<file path="config.mk">
export PLATFORM = asap7
export DESIGN_NAME = pwm_capture_flat
export DESIGN_NICKNAME = d
export VERILOG_FILES = /design/src/rtl/pwm_capture_if.sv /design/src/rtl/pwm_capture.sv /design/src/flat_wrapper.sv
export SDC_FILE = /design/constraint.sdc
export NUM_CORES = 1
export LEC_CHECK = 0
export BUFFER_PORTS_ARGS = -buffer_cell BUFx4_ASAP7_75t_R
export CAP_MARGIN = 30
export CORE_MARGIN = 1
export CORE_UTILIZATION = 55
export CORNER = BC
export DETAILED_ROUTE_END_ITERATION = 16
export GPL_ROUTABILITY_DRIVEN = 0
export PLACE_DENSITY = 0.75
export SLEW_MARGIN = 10
export SYNTH_ARGS = -nofsm -noshare
export SYNTH_HDL_FRONTEND = slang
export SYNTH_SLANG_ARGS = --single-unit
</file>
<file path="constraint.sdc">
# times in ps, capacitances in fF
create_clock -name clk -period 310 [get_ports clk]
set_input_delay 62 -clock clk [delete_from_list [all_inputs] [get_ports clk]]
set_output_delay 62 -clock clk [all_outputs]
set_load 5 [all_outputs]
</file>
<file path="src/rtl/pwm_capture_if.sv">
`default_nettype none
// ============================================================================
//  Module      : pwm_capture_if
//  Description : Result handshake between pwm_capture (producer) and its
//                consumer: measured width, level valid and acknowledge.
//  Revision    : 1.0 - initial release
// ============================================================================
interface pwm_capture_if;
  logic [31:0] pulse_length;
  logic        new_data_ready;
  logic        data_recieved;

  // Producer side: the capture block
  modport master (
    output pulse_length,
    output new_data_ready,
    input  data_recieved
  );

  // Consumer side: control logic reading results
  modport slave (
    input  pulse_length,
    input  new_data_ready,
    output data_recieved
  );
endinterface
`default_nettype wire

</file>
<file path="src/rtl/pwm_capture.sv">
`default_nettype none
// ============================================================================
//  Module      : pwm_capture
//  Description : Measures the high time of a servo-style PWM input in clk
//                cycles, range-checks it, presents valid widths on a level
//                handshake and flags loss of signal.
//                Optional macro PWM_GLITCH_FILTER_EN inserts a debouncer of
//                FILTER_DEPTH cycles after the synchronizer.
//  Revision    : 1.0 - initial release
// ============================================================================
module pwm_capture #(
  parameter logic [31:0] MIN_PULSE_LENGTH = 32'hD0FC,
  parameter logic [31:0] MAX_PULSE_LENGTH = 32'h17CDC,
  parameter logic [31:0] TIMEOUT          = 32'h2191C0,
  parameter int unsigned FILTER_DEPTH     = 4
) (
  input  wire logic         clk,
  input  wire logic         reset_n,
  input  wire logic         pwm_in,
  pwm_capture_if.master     bus,
  output logic              range_err,
  output logic              overrun,
  output logic              signal_lost
);

  typedef enum logic [1:0] {
    SYNC      = 2'd0,
    WAIT_RISE = 2'd1,
    HIGH      = 2'd2
  } state_t;

  // Cycles after reset before the level pipeline reflects pwm_in; the
  // filter allowance is included so both builds share one settle rule.
  localparam int unsigned WARM   = 3 + FILTER_DEPTH;
  localparam int unsigned WARM_W = $clog2(WARM + 1);
  localparam logic [WARM_W-1:0] WARM_LAST = WARM_W'(WARM);

  logic        s1, s2, s3;
  logic        level;
  logic        rise_q, fall_q;
  logic [31:0] high_cnt;
  logic [31:0] since_rise;
  logic [WARM_W-1:0] warm_cnt;
  state_t      state, state_nxt;

  logic timeout_hit;
  logic warm_done;
  logic eval;
  logic in_range;
  logic good;
  logic bad;

  // Two-flop synchronizer for the asynchronous line
  always_ff @(posedge clk or negedge reset_n) begin
    if (!reset_n) begin
      s1 <= 1'b0;
      s2 <= 1'b0;
    end else begin
      s1 <= pwm_in;
      s2 <= s1;
    end
  end

`ifdef PWM_GLITCH_FILTER_EN
  localparam int unsigned FW = (FILTER_DEPTH > 1) ? $clog2(FILTER_DEPTH) : 1;
  localparam logic [FW-1:0] FILT_LAST = FW'(FILTER_DEPTH - 1);

  logic          filt;
  logic [FW-1:0] filt_cnt;

  // Debouncer: follow s2 only after it has disagreed for FILTER_DEPTH cycles
  always_ff @(posedge clk or negedge reset_n) begin
    if (!reset_n) begin
      filt     <= 1'b0;
      filt_cnt <= '0;
    end else if (s2 != filt) begin
      if (filt_cnt == FILT_LAST) begin
        filt     <= s2;
        filt_cnt <= '0;
      end else begin
        filt_cnt <= filt_cnt + 1'b1;
      end
    end else begin
      filt_cnt <= '0;
    end
  end

  assign level = filt;
`else
  assign level = s2;
`endif

  // Previous level and registered edges; rise_q/fall_q line up with s3
  always_ff @(posedge clk or negedge reset_n) begin
    if (!reset_n) begin
      s3     <= 1'b0;
      rise_q <= 1'b0;
      fall_q <= 1'b0;
    end else begin
      s3     <= level;
      rise_q <= level & ~s3;
      fall_q <= ~level & s3;
    end
  end

  // Settle counter so a pulse in progress at reset is never mistaken for a rise
  always_ff @(posedge clk or negedge reset_n) begin
    if (!reset_n)
      warm_cnt <= '0;
    else if (warm_cnt != WARM_LAST)
      warm_cnt <= warm_cnt + 1'b1;
  end

  // Saturating cycles-since-last-rise counter for loss-of-signal detection
  always_ff @(posedge clk or negedge reset_n) begin
    if (!reset_n)
      since_rise <= '0;
    else if (rise_q)
      since_rise <= '0;
    else if (since_rise != 32'hFFFF_FFFF)
      since_rise <= since_rise + 32'd1;
  end

  assign warm_done   = (warm_cnt == WARM_LAST);
  assign timeout_hit = (since_rise == TIMEOUT);
  assign eval        = (state == HIGH) && fall_q && !timeout_hit;
  assign in_range    = (high_cnt >= MIN_PULSE_LENGTH) && (high_cnt <= MAX_PULSE_LENGTH);
  assign good        = eval && in_range;
  assign bad         = eval && !in_range;

  // State register
  always_ff @(posedge clk or negedge reset_n) begin
    if (!reset_n)
      state <= SYNC;
    else
      state <= state_nxt;
  end

  // Next-state logic; a timeout abandons any measurement in progress
  always_comb begin
    state_nxt = state;
    if (timeout_hit) begin
      state_nxt = SYNC;
    end else begin
      case (state)
        SYNC:      if (warm_done && !s3) state_nxt = WAIT_RISE;
        WAIT_RISE: if (rise_q)           state_nxt = HIGH;
        HIGH:      if (fall_q)           state_nxt = WAIT_RISE;
        default:                         state_nxt = SYNC;
      endcase
    end
  end

  // High-time counter: starts at 1 on the rise, saturates instead of wrapping
  always_ff @(posedge clk or negedge reset_n) begin
    if (!reset_n)
      high_cnt <= '0;
    else if ((state == WAIT_RISE) && rise_q)
      high_cnt <= 32'd1;
    else if ((state == HIGH) && s3 && (high_cnt != 32'hFFFF_FFFF))
      high_cnt <= high_cnt + 32'd1;
  end

  // Result register, handshake and status flags
  always_ff @(posedge clk or negedge reset_n) begin
    if (!reset_n) begin
      bus.pulse_length   <= MIN_PULSE_LENGTH;
      bus.new_data_ready <= 1'b0;
      range_err          <= 1'b0;
      overrun            <= 1'b0;
      signal_lost        <= 1'b1;
    end else begin
      range_err <= bad;
      overrun   <= 1'b0;
      if (good) begin
        // A fresh result beats a same-cycle acknowledge
        bus.pulse_length   <= high_cnt;
        bus.new_data_ready <= 1'b1;
        overrun            <= bus.new_data_ready && !bus.data_recieved;
        signal_lost        <= 1'b0;
      end else if (bus.data_recieved) begin
        bus.new_data_ready <= 1'b0;
      end
      if (timeout_hit)
        signal_lost <= 1'b1;
    end
  end

endmodule
`default_nettype wire

</file>
<file path="src/flat_wrapper.sv">
// flat-port wrapper written by rule: the top's interface ports become plain ports
module pwm_capture_flat 
#(
  parameter logic [31:0] MIN_PULSE_LENGTH = 32'hD0FC,
  parameter logic [31:0] MAX_PULSE_LENGTH = 32'h17CDC,
  parameter logic [31:0] TIMEOUT          = 32'h2191C0,
  parameter int unsigned FILTER_DEPTH     = 4
)
  (clk, reset_n, pwm_in, range_err, overrun, signal_lost, bus_pulse_length, bus_new_data_ready, bus_data_recieved);
  pwm_capture_if bus_i ();
  input  wire logic clk;
  input  wire logic reset_n;
  input  wire logic pwm_in;
  output logic range_err;
  output logic overrun;
  output logic signal_lost;
  output wire logic [$bits(bus_i.pulse_length)-1:0] bus_pulse_length;
  output wire logic [$bits(bus_i.new_data_ready)-1:0] bus_new_data_ready;
  input wire logic [$bits(bus_i.data_recieved)-1:0] bus_data_recieved;
  assign bus_pulse_length = bus_i.pulse_length;
  assign bus_new_data_ready = bus_i.new_data_ready;
  assign bus_i.data_recieved = bus_data_recieved;
  pwm_capture #(.MIN_PULSE_LENGTH(MIN_PULSE_LENGTH), .MAX_PULSE_LENGTH(MAX_PULSE_LENGTH), .TIMEOUT(TIMEOUT), .FILTER_DEPTH(FILTER_DEPTH)) u_core (.clk(clk), .reset_n(reset_n), .pwm_in(pwm_in), .bus(bus_i), .range_err(range_err), .overrun(overrun), .signal_lost(signal_lost));
endmodule
</file>
<file path="asap7_excerpts/config.mk">
# From asap7/config.mk (excerpt)
# A value set with ?= is a default, which the design's own settings replace.
export DONT_USE_CELLS          = *x1p*_ASAP7* *xp*_ASAP7*
export DONT_USE_CELLS          += SDF* ICG*
export IO_PLACER_H             ?= M4
export IO_PLACER_V             ?= M5
export PLACE_DENSITY ?= 0.60
export MIN_ROUTING_LAYER       ?= M2
export MIN_CLK_ROUTING_LAYER   ?= M4
export MAX_ROUTING_LAYER       ?= M7
</file>
<file path="asap7_excerpts/tech.lef">
# From asap7/lef/asap7_tech_1x_201209.lef (excerpt)
LAYER M2
  TYPE ROUTING ;
  DIRECTION HORIZONTAL ;
  WIDTH 0.018 ;
  PITCH 0.045 0.036 ;
END M2
LAYER M3
  TYPE ROUTING ;
  DIRECTION VERTICAL ;
  PITCH 0.036 ;
  WIDTH 0.018 ;
END M3
LAYER M4
  TYPE ROUTING ;
  DIRECTION HORIZONTAL ;
  PITCH 0.048 ;
  WIDTH 0.024 ;
END M4
LAYER M5
  TYPE ROUTING ;
  DIRECTION VERTICAL ;
  PITCH 0.048 ;
  WIDTH 0.024 ;
END M5
LAYER M6
  TYPE ROUTING ;
  DIRECTION HORIZONTAL ;
  PITCH 0.064 ;
  WIDTH 0.032 ;
END M6
LAYER M7
  TYPE ROUTING ;
  DIRECTION VERTICAL ;
  PITCH 0.064 ;
  WIDTH 0.032 ;
  TYPE ROUTING ;
  DIRECTION VERTICAL ;
END M7
# From asap7/lef/asap7sc7p5t_28_R_1x_220121a.lef (excerpt)
SITE asap7sc7p5t
  CLASS CORE ;
  SIZE 0.054 BY 0.270 ;
END asap7sc7p5t
</file>
<file path="asap7_excerpts/setRC.tcl">
# From asap7/setRC.tcl (excerpt)
# Resistance in kohm and capacitance in fF, per um of wire. Final timing uses extracted values instead.
set_layer_rc -layer M2 -resistance 4.62311E-02 -capacitance 1.84542E-01
set_layer_rc -layer M3 -resistance 3.63251E-02 -capacitance 1.53955E-01
set_layer_rc -layer M4 -resistance 2.03083E-02 -capacitance 1.89434E-01
set_layer_rc -layer M5 -resistance 1.93005E-02 -capacitance 1.71593E-01
set_layer_rc -layer M6 -resistance 1.18619E-02 -capacitance 1.76146E-01
set_layer_rc -layer M7 -resistance 1.25311E-02 -capacitance 1.47030E-01
set_wire_rc -signal -resistance 3.23151E-02 -capacitance 1.73323E-01
set_wire_rc -clock -resistance 5.13971E-02 -capacitance 1.44549E-01
</file>
<file path="asap7_excerpts/cells.lib">
/* Parts of the Liberty data used for synthesis and timing (excerpt, values as in the source). It
   holds, for a selection of cell families, the type with the most instances after synthesis of the
   first run. Some cells of the worst setup path after synthesis of the first run are included.
   Delay tables are given for some arcs of that path, cut to the rows and columns near its slews and
   loads. All files have the units and conditions of the first. Other cells, attributes and tables
   are omitted. */
/* asap7/lib/NLDM/asap7sc7p5t_INVBUF_RVT_FF_nldm_220122.lib.gz */
library (asap7sc7p5t_INVBUF_RVT_FF_nldm_211120) {
  delay_model : table_lookup;
  capacitive_load_unit (1,ff);
  leakage_power_unit : "1pW";
  time_unit : "1ps";
  voltage_unit : "1V";
  nom_temperature : 0;
  nom_voltage : 0.77;
  operating_conditions (PVT_0P77V_0C) {
    process : 1;
    temperature : 0;
    voltage : 0.77;
  }
  cell (INVx1_ASAP7_75t_R) {
    area : 0.04374;
    leakage_power () {
      value : 32.6162;
    }
    pin (Y) {
      direction : output;
      function : "!A";
    }
    pin (A) {
      direction : input;
      capacitance : 0.683716;
      rise_capacitance : 0.683678;
      fall_capacitance : 0.683716;
    }
  }
}
/* asap7/lib/NLDM/asap7sc7p5t_OA_RVT_FF_nldm_211120.lib.gz */
library (asap7sc7p5t_OA_RVT_FF_nldm_211120) {
  cell (OA21x2_ASAP7_75t_R) {
    area : 0.10206;
    leakage_power () {
      value : 118.393;
    }
    pin (Y) {
      direction : output;
      function : "(A1 * B) + (A2 * B)";
    }
    pin (A1) {
      direction : input;
      capacitance : 0.618357;
      rise_capacitance : 0.61012;
      fall_capacitance : 0.618357;
    }
    pin (A2) {
      direction : input;
      capacitance : 0.64849;
      rise_capacitance : 0.64849;
      fall_capacitance : 0.648421;
    }
    pin (B) {
      direction : input;
      capacitance : 0.636321;
      rise_capacitance : 0.636321;
      fall_capacitance : 0.629252;
    }
  }
}
/* asap7/lib/NLDM/asap7sc7p5t_SIMPLE_RVT_FF_nldm_211120.lib.gz */
library (asap7sc7p5t_SIMPLE_RVT_FF_nldm_250407) {
  lu_table_template (delay_template_7x7) {
    variable_1 : input_net_transition;
    variable_2 : total_output_net_capacitance;
  }
  cell (AND2x4_ASAP7_75t_R) {
    area : 0.1458;
    pin (Y) {
      direction : output;
      function : "(A * B)";
      timing () {
        related_pin : "B";
        timing_sense : positive_unate;
        timing_type : combinational;
        cell_rise (delay_template_7x7) {
          index_1 ("5, 10, 20");
          index_2 ("2.88, 5.76");
          values ( \
            "14.0492, 16.5452", \
            "15.5063, 17.9984", \
            "18.0845, 20.5913" \
          );
        }
      }
    }
    pin (A) {
      direction : input;
      capacitance : 1.12829;
      rise_capacitance : 1.12829;
      fall_capacitance : 1.10568;
    }
    pin (B) {
      direction : input;
      capacitance : 1.0873;
      rise_capacitance : 1.08537;
      fall_capacitance : 1.0873;
    }
  }
  cell (AND3x1_ASAP7_75t_R) {
    area : 0.08748;
    cell_leakage_power : 64.4823;
    leakage_power () {
      value : 64.4823;
    }
    pin (Y) {
      direction : output;
      function : "(A * B * C)";
    }
    pin (A) {
      direction : input;
      capacitance : 0.653322;
      rise_capacitance : 0.652422;
      fall_capacitance : 0.653322;
    }
    pin (B) {
      direction : input;
      capacitance : 0.612447;
      rise_capacitance : 0.612447;
      fall_capacitance : 0.601276;
    }
    pin (C) {
      direction : input;
      capacitance : 0.645417;
      rise_capacitance : 0.645417;
      fall_capacitance : 0.633478;
    }
  }
  cell (OR3x1_ASAP7_75t_R) {
    area : 0.08748;
    cell_leakage_power : 72.8067;
    leakage_power () {
      value : 72.8067;
    }
    pin (Y) {
      direction : output;
      function : "(A) + (B) + (C)";
    }
    pin (A) {
      direction : input;
      capacitance : 0.653695;
      rise_capacitance : 0.653695;
      fall_capacitance : 0.652467;
    }
    pin (B) {
      direction : input;
      capacitance : 0.613187;
      rise_capacitance : 0.60146;
      fall_capacitance : 0.613187;
    }
    pin (C) {
      direction : input;
      capacitance : 0.646268;
      rise_capacitance : 0.633163;
      fall_capacitance : 0.646268;
    }
  }
  cell (OR4x1_ASAP7_75t_R) {
    area : 0.10206;
    pin (Y) {
      direction : output;
      function : "(A) + (B) + (C) + (D)";
      timing () {
        related_pin : "C";
        timing_sense : positive_unate;
        timing_type : combinational;
        cell_fall (delay_template_7x7) {
          index_1 ("5, 10");
          index_2 ("0.72, 1.44, 2.88");
          values ( \
            "25.011, 27.8934, 32.5978", \
            "25.9044, 28.7735, 33.4832" \
          );
        }
      }
    }
    pin (A) {
      direction : input;
      capacitance : 0.65693;
      rise_capacitance : 0.65693;
      fall_capacitance : 0.65538;
    }
    pin (B) {
      direction : input;
      capacitance : 0.613645;
      rise_capacitance : 0.602144;
      fall_capacitance : 0.613645;
    }
    pin (C) {
      direction : input;
      capacitance : 0.612334;
      rise_capacitance : 0.599666;
      fall_capacitance : 0.612334;
    }
    pin (D) {
      direction : input;
      capacitance : 0.630443;
      rise_capacitance : 0.61667;
      fall_capacitance : 0.630443;
    }
  }
  cell (XOR2x2_ASAP7_75t_R) {
    area : 0.16038;
    pin (Y) {
      direction : output;
      function : "(A * !B) + (!A * B)";
      timing () {
        related_pin : "B";
        timing_sense : non_unate;
        timing_type : combinational;
        cell_rise (delay_template_7x7) {
          index_1 ("10, 20");
          index_2 ("1.44, 2.88");
          values ( \
            "25.3921, 28.0178", \
            "28.3523, 30.9757" \
          );
        }
      }
    }
    pin (A) {
      direction : input;
      capacitance : 0.995826;
      rise_capacitance : 0.918719;
      fall_capacitance : 0.995826;
    }
    pin (B) {
      direction : input;
      capacitance : 1.08174;
      rise_capacitance : 1.08174;
      fall_capacitance : 1.0752;
    }
  }
}
/* asap7/lib/NLDM/asap7sc7p5t_SEQ_RVT_FF_nldm_220123.lib */
library (asap7sc7p5t_SEQ_RVT_FF_nldm_220123) {
  lu_table_template (delay_template_7x7) {
    variable_1 : input_net_transition;
    variable_2 : total_output_net_capacitance;
  }
  cell (DFFASRHQNx1_ASAP7_75t_R) {
    area : 0.37908;
    leakage_power () {
      value : 190.671;
    }
    pin (QN) {
      direction : output;
      function : "IQN";
      timing () {
        related_pin : "CLK";
        timing_sense : non_unate;
        timing_type : rising_edge;
        cell_fall (delay_template_7x7) {
          index_1 ("5, 10");
          index_2 ("2.88, 5.76, 11.52");
          values ( \
            "46.7566, 56.3899, 71.9257", \
            "48.2945, 57.9249, 73.4601" \
          );
        }
      }
    }
    pin (CLK) {
      direction : input;
      capacitance : 0.503152;
      rise_capacitance : 0.503152;
      fall_capacitance : 0.502958;
    }
    pin (D) {
      direction : input;
      capacitance : 0.623429;
      rise_capacitance : 0.623429;
      fall_capacitance : 0.620511;
    }
    pin (RESETN) {
      direction : input;
      capacitance : 0.802909;
      rise_capacitance : 0.802909;
      fall_capacitance : 0.800303;
    }
    pin (SETN) {
      direction : input;
      capacitance : 1.16446;
      rise_capacitance : 1.16211;
      fall_capacitance : 1.16446;
    }
    ff (IQN,IQNN) {
      clear : "!SETN";
      clocked_on : "CLK";
      next_state : "!D";
      preset : "!RESETN";
    }
  }
}
</file>
* Use of the excerpt's cells after synthesis of the first run
Cells by type:
- DFFASRHQNx1 | count 110, area of all instances 41.699 sq um
- INVx1 | count 62, area of all instances 2.712 sq um
- OR3x1 | count 54, area of all instances 4.724 sq um
- OA21x2 | count 29, area of all instances 2.960 sq um
- AND3x1 | count 27, area of all instances 2.362 sq um
- OR4x1 | count 26, area of all instances 2.654 sq um
- XOR2x2 | count 8, area of all instances 1.283 sq um
- AND2x4 | count 1, area of all instances 0.146 sq um
- other types (24) | count 214, area of all instances 21.695 sq um
- all cells | count 531, area of all instances 80.234 sq um

* Slew, load and delay along the worst setup path after synthesis of the first run
OpenSTA, ideal clock, no wires.
Launch: kind register to register, clock arrival at the launching flip-flop 0.0 ps
Arc by arc:
- DFFASRHQNx1 | arc CLK->QN, edges rise->fall, slew at the input 0.0 ps, fanout 6, output load 5.11 fF, cell delay 52.7 ps, arrival at the output 52.7 ps
- OR4x2 | arc C->Y, edges fall->fall, slew at the input 37.4 ps, fanout 6, output load 4.53 fF, cell delay 43.0 ps, arrival at the output 95.7 ps
- OR3x1 | arc A->Y, edges fall->fall, slew at the input 20.4 ps, fanout 2, output load 1.85 fF, cell delay 25.9 ps, arrival at the output 121.6 ps
- BUFx6f | arc A->Y, edges fall->fall, slew at the input 14.1 ps, fanout 10, output load 6.72 fF, cell delay 16.7 ps, arrival at the output 138.3 ps
- OR4x1 | arc C->Y, edges fall->fall, slew at the input 9.3 ps, fanout 4, output load 2.84 fF, cell delay 33.2 ps, arrival at the output 171.6 ps
- OR5x1 | arc E->Y, edges fall->fall, slew at the input 20.5 ps, fanout 2, output load 1.68 fF, cell delay 37.9 ps, arrival at the output 209.5 ps
- XOR2x2 | arc B->Y, edges fall->rise, slew at the input 16.7 ps, fanout 1, output load 1.09 fF, cell delay 26.7 ps, arrival at the output 236.2 ps
- AND2x4 | arc B->Y, edges rise->rise, slew at the input 8.2 ps, fanout 1, output load 0.62 fF, cell delay 13.0 ps, arrival at the output 249.2 ps
End of the path: arrival time 249.2 ps, data required time 295.4 ps, path slack 46.2 ps

==> summary.log, run 1 <==
qor: clocking.clkSlewWorstSetupHoldPaths 27 ps
qor: clocking.hold_buffers 0
qor: pwr.clkPwrFrac 38.6%
qor: cells_and_area.n_antenna_cell 0
qor: worst_setup_path.critical_path_peak_fanout 14
qor: detailed_routing.highest-signal-layer M5
qor: pwr.p_sw 0.000326 W
qor: clocking.numCtsBuffers 9
qor: floorplan.floorplan.core_area 143 um2
qor: sta.setup_viol_count_final 0
qor: detailed_routing.wl 1380 um
qor: cells_and_area.post_route_cells_drive_above_1_share 23.1%
qor: sta.final.setup.tns 0 ps
qor: sta.final_worst_path_cycle_share 87.4%
qor: sta.time_the_worst_path_needs_with_i_o_delays_and_setup 271 ps
qor: detailed_routing.wl_m3 720 um
qor: sta.setup_clock_skew_after_layout 5.92 ps
qor: floorplan.die_footprint 198 um2
qor: detailed_routing.post_drt_wl_per_cell 1.79 um
qor: pwr.power.internal 0.000487 W
qor: floorplan.start_util 56.1%
qor: yosys.ys_async_sr_fraction 100%
qor: cells_and_area.layout.core_utilization 65.6%
qor: yosys.yosys_warnings 1
qor: outcome.outcome complete, no violations
qor: sta.maxSlewViolCount 0
qor: yosys.yosysSeqAreaShare 52.0%
qor: detailed_routing.detail-route-antenna-nets 0
qor: pwr.leakage 42.9 nW
qor: pwr.power_frac_seq 44.3%
qor: place.hpwl 996 um
qor: pwr.worst_ir_drop_vdd 2.96 mV
qor: worst_setup_path.crit_path_category reg2reg
qor: grt.gr-total-overflow 0
qor: clocking.number_of_h_tree_levels 3
qor: floorplan.ioPinCount 40
qor: detailed_routing.route.vias.total 5305
qor: grt.via_count_of_the_first_global_routing_pass 4862
qor: sta.maxSlewHeadroom 38.5%
qor: worst_hold_path.worstHoldPathType in2reg
qor: sta.final-hold-violation-count 0
qor: pwr.cellPowerDensity 8660 mW/mm2
qor: worst_setup_path.worstSetupEndpointType register
qor: yosys.ys_ff_latch 110
qor: detailed_routing.drt_iter0_markers 165
qor: detailed_routing.drt-m2-wl 525 um
qor: flow_run.maxCapViolations 0
qor: detailed_routing.post-route-drc-count 0
qor: yosys.average_instance_area_after_synthesis 0.151 um2
qor: yosys.synthCells 531
qor: clocking.postCtsResizedCells 0
qor: sta.rsz0062_at_grt false
qor: cells_and_area.syn2layout_area_growth 16.9%
qor: pwr.p_comb_share 17.1%
qor: pwr.power 0.000812 W
qor: yosys.synth_area 80.2 um2
qor: yosys.ys.flop_type DFFASRHQNx1
qor: detailed_routing.wl_m4 112 um
qor: floorplan.chipWidth 14.1 um
qor: cells_and_area.finalNetCount 683
qor: detailed_routing.firstDrtPassIters 4
qor: worst_setup_path.start_kind register
qor: yosys.synth_cell_types 32
qor: floorplan.fp.dieH 14.1 um
qor: clocking.clkLatencyLatePin 53 ps
qor: grt.groute.usage.overall 8.95%
qor: clocking.cts-root-to-sink-buffers 2
qor: clocking.tritoncts_clock_tree done
qor: clocking.clock-sinks 110
qor: sta.max_slew.worst_pin.slew 197 ps
qor: pwr.power.share.switching 40.1%
qor: sta.maxClockFrequency 3690 MHz
qor: place.i_o_buffers 39
qor: grt.grt_max_degree 77
qor: clocking.cts-root-buf BUFx4
qor: worst_setup_path.worst_ep_arrival_time 320 ps
qor: clocking.post-cts-setup-buffer-count 0
qor: detailed_routing.route.detailed.vias_per_inst 6.87
qor: grt.wire_length_of_the_first_global_routing_pass 2310 um
qor: floorplan.fp-row-count 44
qor: worst_setup_path.worst-endpoint-required 359 ps
-- flip-flops by register name (all words and copies together), names as in the netlist --
signal,count
u_core.bus.new_data_ready,1
u_core.rise_q,1
u_core.s1,1
u_core.high_cnt,32
u_core.since_rise,32
u_core.level,1
u_core.s3,1
u_core.state,2
u_core.bus.pulse_length,32
u_core.signal_lost,1
u_core.fall_q,1
u_core.overrun,1
u_core.range_err,1
u_core.warm_cnt,3
-- layout by cell type (no fill, tap or decap), types with 8 or more instances in the layout --
cell,netlist,routed
OAI21x1,25,25
OR5x1,9,9
OR2x2,18,18
OR4x1,26,26
AO21x1,14,14
BUFx4,0,48
AND3x1,27,27
OR3x1,54,54
NAND2x1,27,27
XOR2x2,8,8
OA211x2,14,14
NOR2x1,23,23
DFFASRHQNx1,110,110
INVx1,62,62
AOI21x1,18,18
AND2x2,16,16
OA21x2,29,29
TIEHIx1,1,110
BUFx3,9,12
-- metal layers --
metal / track usage, % / up-vias
M7: 0 / -
M6: 0 / 0
M5: 2.32 / 0
M4: 1.92 / 25
M3: 18.4 / 272
M2: 21.2 / 2993
M1: - / 2015
-- metrics by stage --
step	area, um2	hold slack [ps]	worst slack [ps]	cells
3_5_place_dp	90.7	32.5	46.2	756
2_1_floorplan	85.0	30.8	46.2	640
5_1_grt	93.8	6.70	30.8	772
4_1_cts	93.8	9.26	41.7	772
3_3_place_gp	90.7	32.2	49.4	756
6_report	93.8	10.4	39.0	772
-- cells by family (layout without fill, tap and decap cells) --
| kind of cell | Yosys count | count (layout) | synth area share [%] |
|---|---|---|---|
| AND/OR/NAND/NOR | 218 | 218 | 25.5 |
| XOR/XNOR | 9 | 9 | 1.80 |
| AO/OA/AOI/OAI | 107 | 107 | 14.8 |
| other | 1 | 110 | 0.0545 |
| buffers and inverters | 86 | 130 | 5.87 |
| flip-flops | 110 | 110 | 52.0 |
-- power by group through the flow --
stage | combinational [W] | clock [W] | sequential (W)
2_1_floorplan | 0.000122 | 0 | 0.000363
3_3_place_gp | 0.000136 | 0 | 0.000370
3_5_place_dp | 0.000137 | 0 | 0.000371
4_1_cts | 0.000138 | 0.000316 | 0.000360
5_1_grt | 0.000145 | 0.000334 | 0.000362
6_report | 0.000139 | 0.000313 | 0.000360
-- worst max-delay path, stage by stage (launching register included) --
cell and delay [ps]:
DFFASRHQNx1 58, OR4x1 41, OR4x1 44, NOR3x1 43, BUFx3 29, OR3x1 18
NAND2x1 6, OA211x2 25
-- synth_stat cells, drive strengths merged, types with 8 or more instances --
cell	number	share of area, %
OA21	29	3.7
NOR2	24	2.7
INV	62	3.4
BUF	24	2.5
OA211	14	2.0
OR3	54	5.9
OR2	18	2.0
AO21	14	1.5
AND2	17	1.9
OAI21	25	3.6
XOR2	8	1.6
AND3	27	2.9
OR4	27	3.5
AOI21	18	2.6
NAND2	27	2.9
OR5	9	1.3
DFFASRHQN	110	52
-- cell type report --
cell class	instances	area (um2)
tie cells	110	4.81
clock inverters	7	2.11
flip-flops and latches	110	41.7
clock buffers	9	0.919
repair buffers	52	5.18
multi-input cells	334	33.8
well taps	88	2.57
fillers	768	49.3
inverters	62	2.71
-- path summary, 6_finish.rpt --
check,start,depth (start not counted),end,slack [ps]
setup / recovery,u_core.since_rise[0],7,u_core.since_rise[9],39
hold / removal,pwm_in,1,u_core.s1,10
setup reg to reg,u_core.since_rise[0],7,u_core.since_rise[9],39
hold reg to reg,u_core.s1,1,u_core.level,33
max in group asynchronous,reset_n,2,u_core.since_rise[4],199
min in group asynchronous,reset_n,1,u_core.bus.pulse_length[16],26
Power figures use the tool's default switching activity.
==> inputs of run 2 (changes only) <==
- CORE_UTILIZATION: 55 -> 25
- PLACE_DENSITY: 0.75 -> unset
==> run 2 against run 1 <==
  * Via count grew 1.3%
  * Utilization fell by 36 points
  * Register-to-register slack hardly changed
  * Wire length grew 6.4%
  * Die area grew 100%
  * Non-clock buffer count grew 7
  * Cell count grew 6.6%
  * Critical endpoint is now u_core.high_cnt[29]
  * Largest cell class unchanged
==> summary.log, run 2 (synthesis gave the netlist of run 1 again) <==
qor: outcome.outcome complete, no violations
qor: worst_setup_path.crit_path_category reg2reg
qor: worst_hold_path.worstHoldPathType in2reg
qor: floorplan.fp-row-count 66
qor: detailed_routing.firstDrtPassIters 2
qor: sta.time_the_worst_path_needs_with_i_o_delays_and_setup 271 ps
qor: cells_and_area.post_route_cells_drive_above_1_share 23.9%
qor: grt.wire_length_of_the_first_global_routing_pass 2430 um
qor: sta.final.setup.tns 0 ps
qor: worst_setup_path.r2r-start u_core.high_cnt[4]
qor: clocking.clock-sinks 110
qor: clocking.numCtsBuffers 9
qor: sta.final-hold-violation-count 0
qor: worst_setup_path.regToRegEndpoint u_core.high_cnt[29]
qor: detailed_routing.wl_m4 97 um
qor: detailed_routing.route.vias.total 5375
qor: clocking.clkLatencyLatePin 52 ps
qor: floorplan.chipWidth 19.9 um
qor: worst_setup_path.critical_path_peak_fanout 7
qor: worst_setup_path.worst-endpoint-required 352 ps
qor: place.post-place-cells 807
qor: worst_setup_path.worstSetupEndpointType register
qor: sta.rsz0062_at_grt false
qor: cells_and_area.syn2layout_area_growth 17.8%
qor: clocking.cts-root-buf BUFx4
qor: floorplan.ioPinCount 40
qor: flow_run.maxCapViolations 0
qor: clocking.hold_buffers 0
qor: clocking.number_of_h_tree_levels 3
qor: worst_setup_path.worst_ep_arrival_time 313 ps
qor: sta.maxSlewHeadroom 47.3%
qor: detailed_routing.post_drt_wl_per_cell 1.79 um
qor: clocking.postCtsResizedCells 0
qor: sta.setup_clock_skew_after_layout 4.71 ps
qor: worst_setup_path.start_kind register
qor: worst_setup_path.setup.worst_path.start u_core.high_cnt[4]
qor: cells_and_area.n_antenna_cell 0
qor: cells_and_area.final-instance-count-excl-fill 823
qor: detailed_routing.detail-route-antenna-nets 0
qor: grt.groute.usage.overall 4.69%
qor: clocking.clkSlewWorstSetupHoldPaths 25 ps
qor: floorplan.start_util 25.2%
qor: grt.grt_max_degree 59
qor: detailed_routing.wl 1470 um
qor: pwr.leakage 43.6 nW
qor: detailed_routing.drt-m2-wl 643 um
qor: cells_and_area.reg.largest.list u_core.bus.pulse_length (32), u_core.high_cnt (32), u_core.since_rise (32)
qor: worst_setup_path.worstSetupEndpoint u_core.high_cnt[29]
qor: pwr.cellPowerDensity 8350 mW/mm2
qor: place.i_o_buffers 39
qor: clocking.post-cts-setup-buffer-count 0
qor: worst_setup_path.r2r.worst_path.cells 6
qor: place.hpwl 1030 um
qor: sta.final_worst_path_cycle_share 87.4%
qor: floorplan.die_footprint 397 um2
qor: cells_and_area.finalNetCount 690
qor: detailed_routing.route.detailed.vias_per_inst 6.53
qor: clocking.cts-root-to-sink-buffers 2
qor: detailed_routing.post-route-drc-count 0
qor: sta.maxClockFrequency 3690 MHz
qor: sta.maxSlewViolCount 0
qor: sta.setup_viol_count_final 0
qor: detailed_routing.drt_iter0_markers 131
qor: detailed_routing.wl_m3 708 um
qor: cells_and_area.layout.core_utilization 29.7%
qor: worst_setup_path.rrSetupSlack 39 ps
qor: grt.gr-total-overflow 0
qor: floorplan.floorplan.core_area 319 um2
qor: cells_and_area.most-common-layout-cells DFFASRHQNx1, TIEHIx1, INVx1
qor: grt.via_count_of_the_first_global_routing_pass 5002
qor: pwr.worst_ir_drop_vdd 3.13 mV
qor: sta.max_slew.worst_pin.slew 169 ps
qor: clocking.tritoncts_clock_tree done
qor: floorplan.fp.dieH 19.9 um
## run 2: changes by cell type in the layout (fill, tap and decap cells not counted)
cell          before  now
CKINVDCx6p67       3    0
INVx5              1    3
BUFx3             12   18
BUFx6f             1    2
INVx4              0    3
CKINVDCx8          2    0
## run 2: worst max-delay path: stages (launching register included)
cell,delay (ps)
DFFASRHQNx1,61
OR4x2,44
OR3x1,36
OR4x1,38
OR5x1,39
XOR2x2,27
AND2x4,13
## run 2: through the flow
stage          instance area, um2  setup WS [ps]  total power [W]  hold WS [ps]
3_3_place_gp                 92.7           44.5         0.000513          31.5
2_1_floorplan                85.0           46.2         0.000485          30.8
3_5_place_dp                 92.7           43.3         0.000514          31.2
5_1_grt                      94.5           32.7         0.000821          7.39
6_report                     94.5           39.1         0.000789          10.8
4_1_cts                      94.5           40.8         0.000798          9.49
## run 2: worst min-delay path by stage
stage                   start  depth (start not counted)  slack (ps)           end
floorplan           u_core.s1                          1          31  u_core.level
global placement    u_core.s1                          1          31  u_core.level
detailed placement  u_core.s1                          1          31  u_core.level
CTS                    pwm_in                          1           9     u_core.s1
global route           pwm_in                          1           7     u_core.s1
finish                 pwm_in                          1          11     u_core.s1
## run 2: layout make-up
cell class                 count  area, um2
clock inverter                 7      0.889
multi-input combinational    334       33.8
clock buffer                   9      0.919
sequential                   110       41.7
tap                          132       3.85
inverter                      62       2.71
tie                          110       4.81
timing repair buffer          59       5.85
fill                        1469        224
## run 2: where the power goes
part	switching, W	total (W)	leakage, nW	internal (W)
clock	0.000198	0.000286	1.22	0.0000881
sequential	0.0000180	0.000352	11.2	0.000334
combinational	0.0000916	0.000151	31.2	0.0000597
## run 2: per-layer routing
layer / up-vias / share of wire (%) / global-route usage, %
M7: - / 0 / 0
M6: 0 / 0 / 0
M5: 0 / 1.5 / 0.833
M4: 26 / 6.6 / 1.53
M3: 196 / 48 / 9.14
M2: 3124 / 44 / 11.4
M1: 2029 / - / -
==> inputs of run 3 (changes only) <==
- CORE_UTILIZATION: 25 -> 60
- PLACE_DENSITY: unset -> 0.81
==> run 3 against run 2 <==
  * Hold slack gained 3.0 ps
  * Critical path depth increased by 1
  * Utilization increased by 41 points
  * Clock skew shrank 0.12 ps
  * Die area fell by 54%
  * Count of clock-buffer cells in the layout increased by 2
  * Fmax grew 1.1%
  * Clock power up 2%
  * Global-route usage rose by 4.9 points
==> summary.log, run 3 (synthesis gave the netlist of run 1 again) <==
qor: floorplan.floorplan.core_area 130 um2
qor: worst_setup_path.total_number_of_cells_along_the_worst_setup_path 7
qor: sta.final-hold-violation-count 0
qor: place.hpwl 1010 um
qor: outcome.outcome complete, no violations
qor: sta.maxSlewViolCount 0
qor: grt.gr-total-overflow 0
qor: clocking.clock-sinks 110
qor: detailed_routing.post_drt_wl_per_cell 1.79 um
qor: clocking.postCtsResizedCells 0
qor: worst_setup_path.crit_path_max_incr_delay 61 ps
qor: clocking.clkLatencyLatePin 51 ps
qor: worst_setup_path.timing.critical_path.cells OR5x1, NOR3x1, AO31x2, BUFx3, OR3x1, NAND2x1, OA211x2
qor: place.i_o_buffers 39
qor: cells_and_area.post_route_cells_drive_above_1_share 23.1%
qor: detailed_routing.route.detailed.vias_per_inst 6.98
qor: floorplan.fp.dieH 13.6 um
qor: sta.worst_hold_margin 13.8 ps
qor: grt.via_count_of_the_first_global_routing_pass 4987
qor: pwr.worst_ir_drop_vdd 3.64 mV
qor: place.pre_cts_slack 49.9 ps
qor: worst_setup_path.crit_path_category reg2reg
qor: clocking.number_of_h_tree_levels 3
qor: place.post-place-cells 753
qor: clocking.numCtsBuffers 9
qor: cells_and_area.n_antenna_cell 0
qor: worst_hold_path.worstHoldPathType in2reg
qor: sta.setup_clock_skew_after_layout 4.58 ps
qor: cells_and_area.multi_input_area 33.8 um2
qor: sta.maxClockFrequency 3730 MHz
qor: cells_and_area.finalNetCount 684
qor: floorplan.chipWidth 13.6 um
qor: cells_and_area.reg.largest.list u_core.bus.pulse_length (32), u_core.high_cnt (32), u_core.since_rise (32)
qor: worst_setup_path.crit_path_top_delay_cell DFFASRHQNx1
qor: cells_and_area.syn2layout_area_growth 15.2%
qor: worst_setup_path.r2r-start u_core.high_cnt[12]
qor: worst_setup_path.r2r.worst_path.cells 7
qor: pwr.cellPowerDensity 8570 mW/mm2
qor: detailed_routing.detail-route-antenna-nets 0
qor: cells_and_area.final-instance-count-excl-fill 768
qor: cells_and_area.area.sequential 41.7 um2
qor: sta.final.setup.tns 0 ps
qor: detailed_routing.route.vias.total 5363
qor: sta.final_worst_path_cycle_share 86.4%
qor: grt.groute.usage.overall 9.55%
qor: worst_setup_path.worstSetupEndpointType register
qor: clocking.clkSlewWorstSetupHoldPaths 23 ps
qor: floorplan.die_footprint 184 um2
qor: worst_hold_path.hold_sp pwm_in
qor: floorplan.fp-row-count 42
qor: detailed_routing.firstDrtPassIters 4
qor: clocking.hold_buffers 0
qor: worst_setup_path.start_kind register
qor: sta.rsz0062_at_grt false
qor: worst_setup_path.worst-endpoint-required 356 ps
qor: sta.max_slew.worst_pin.slew 181 ps
qor: floorplan.start_util 61.5%
qor: worst_setup_path.path_buf_inv 1
qor: grt.grt_max_degree 66
qor: cells_and_area.fillerInstances 637
qor: worst_setup_path.worst_path_dominant_cell_family simple AND/OR/NAND/NOR gates
qor: floorplan.ioPinCount 40
qor: detailed_routing.post-route-drc-count 0
qor: detailed_routing.drt_iter0_markers 112
qor: worst_setup_path.worst_ep_arrival_time 314 ps
qor: sta.time_the_worst_path_needs_with_i_o_delays_and_setup 268 ps
qor: sta.final_critical_path_setup_slack 42.1 ps
qor: clocking.cts-root-to-sink-buffers 2
qor: detailed_routing.wl 1380 um
qor: clocking.post-cts-setup-buffer-count 0
qor: worst_hold_path.worst_hold_path.num_cells 1
qor: clocking.tritoncts_clock_tree done
qor: worst_setup_path.setup.worst_path.start u_core.high_cnt[12]
qor: clocking.cts-root-buf BUFx4
qor: flow_run.maxCapViolations 0
qor: pwr.leakage 42.9 nW
qor: grt.wire_length_of_the_first_global_routing_pass 2310 um
qor: sta.setup_viol_count_final 0
qor: cells_and_area.most-common-layout-cells DFFASRHQNx1, TIEHIx1, INVx1
qor: sta.maxSlewHeadroom 43.3%
qor: worst_setup_path.critical_path_peak_fanout 18
-- run 3: cell count changes in the layout (fill, tap and decap cells not counted) --
cell and delta:
BUFx3 -5, BUFx6f -1, CKINVDCx5p33 -1, INVx3 +1, BUFx12 +1, INVx4 -2, BUFx8 +1, INVx5 -1
-- run 3: final cells by class --
type / count / share of cell area (%)
Sequential cell: 110 / 45.1
Multi-Input combinational cell: 334 / 36.6
Timing Repair Buffer: 53 / 5.70
Tie cell: 110 / 5.21
Inverter: 62 / 2.93
Tap cell: 84 / 2.65
Clock buffer: 11 / 1.44
Clock inverter: 4 / 0.394
-- run 3: worst paths after layout --
| kind | to | slack [ps] |
|---|---|---|
| min | u_core.s1 | 14 |
| max in group asynchronous | u_core.since_rise[26] | 182 |
| min reg2reg | u_core.level | 30 |
| max | u_core.high_cnt[9] | 42 |
| max reg2reg | u_core.high_cnt[9] | 42 |
| min in group asynchronous | u_core.bus.pulse_length[10] | 17 |
-- run 3: per-stage QoR --
stage / area [um2] / util [%] / power [W]
3_5_place_dp: 90.7 / 69.6 / 0.000509
2_1_floorplan: 85.0 / - / 0.000485
3_3_place_gp: 90.7 / 69.6 / 0.000507
6_report: 92.4 / 70.8 / 0.000792
5_1_grt: 92.4 / 70.8 / 0.000818
4_1_cts: 92.4 / 70.8 / 0.000794
-- run 3: layer usage --
layer | wire [um] | vias to the layer above | global-route usage (%)
M1 | - | 2016 | -
M2 | 477 | 2984 | 21.5
M3 | 741 | 330 | 20.6
M4 | 132 | 33 | 2.22
M5 | 25 | 0 | 2.37
M6 | 0 | 0 | 0
M7 | 0 | - | 0
-- run 3: where the power goes --
group | leakage (nW) | total (W) | internal [W] | switching (W)
registers | 11.2 | 0.000356 | 0.000334 | 0.0000220
clock network | 1.34 | 0.000292 | 0.000115 | 0.000177
logic | 30.3 | 0.000144 | 0.0000567 | 0.0000875
-- run 3: worst reg2reg max path, delay by kind of cell (launching register included) --
kind                   cells  stage delay (ps)
flip-flops                 1               61
AO/OA/AOI/OAI              2               62
buffers and inverters      1               35
AND/OR/NAND/NOR            4              106
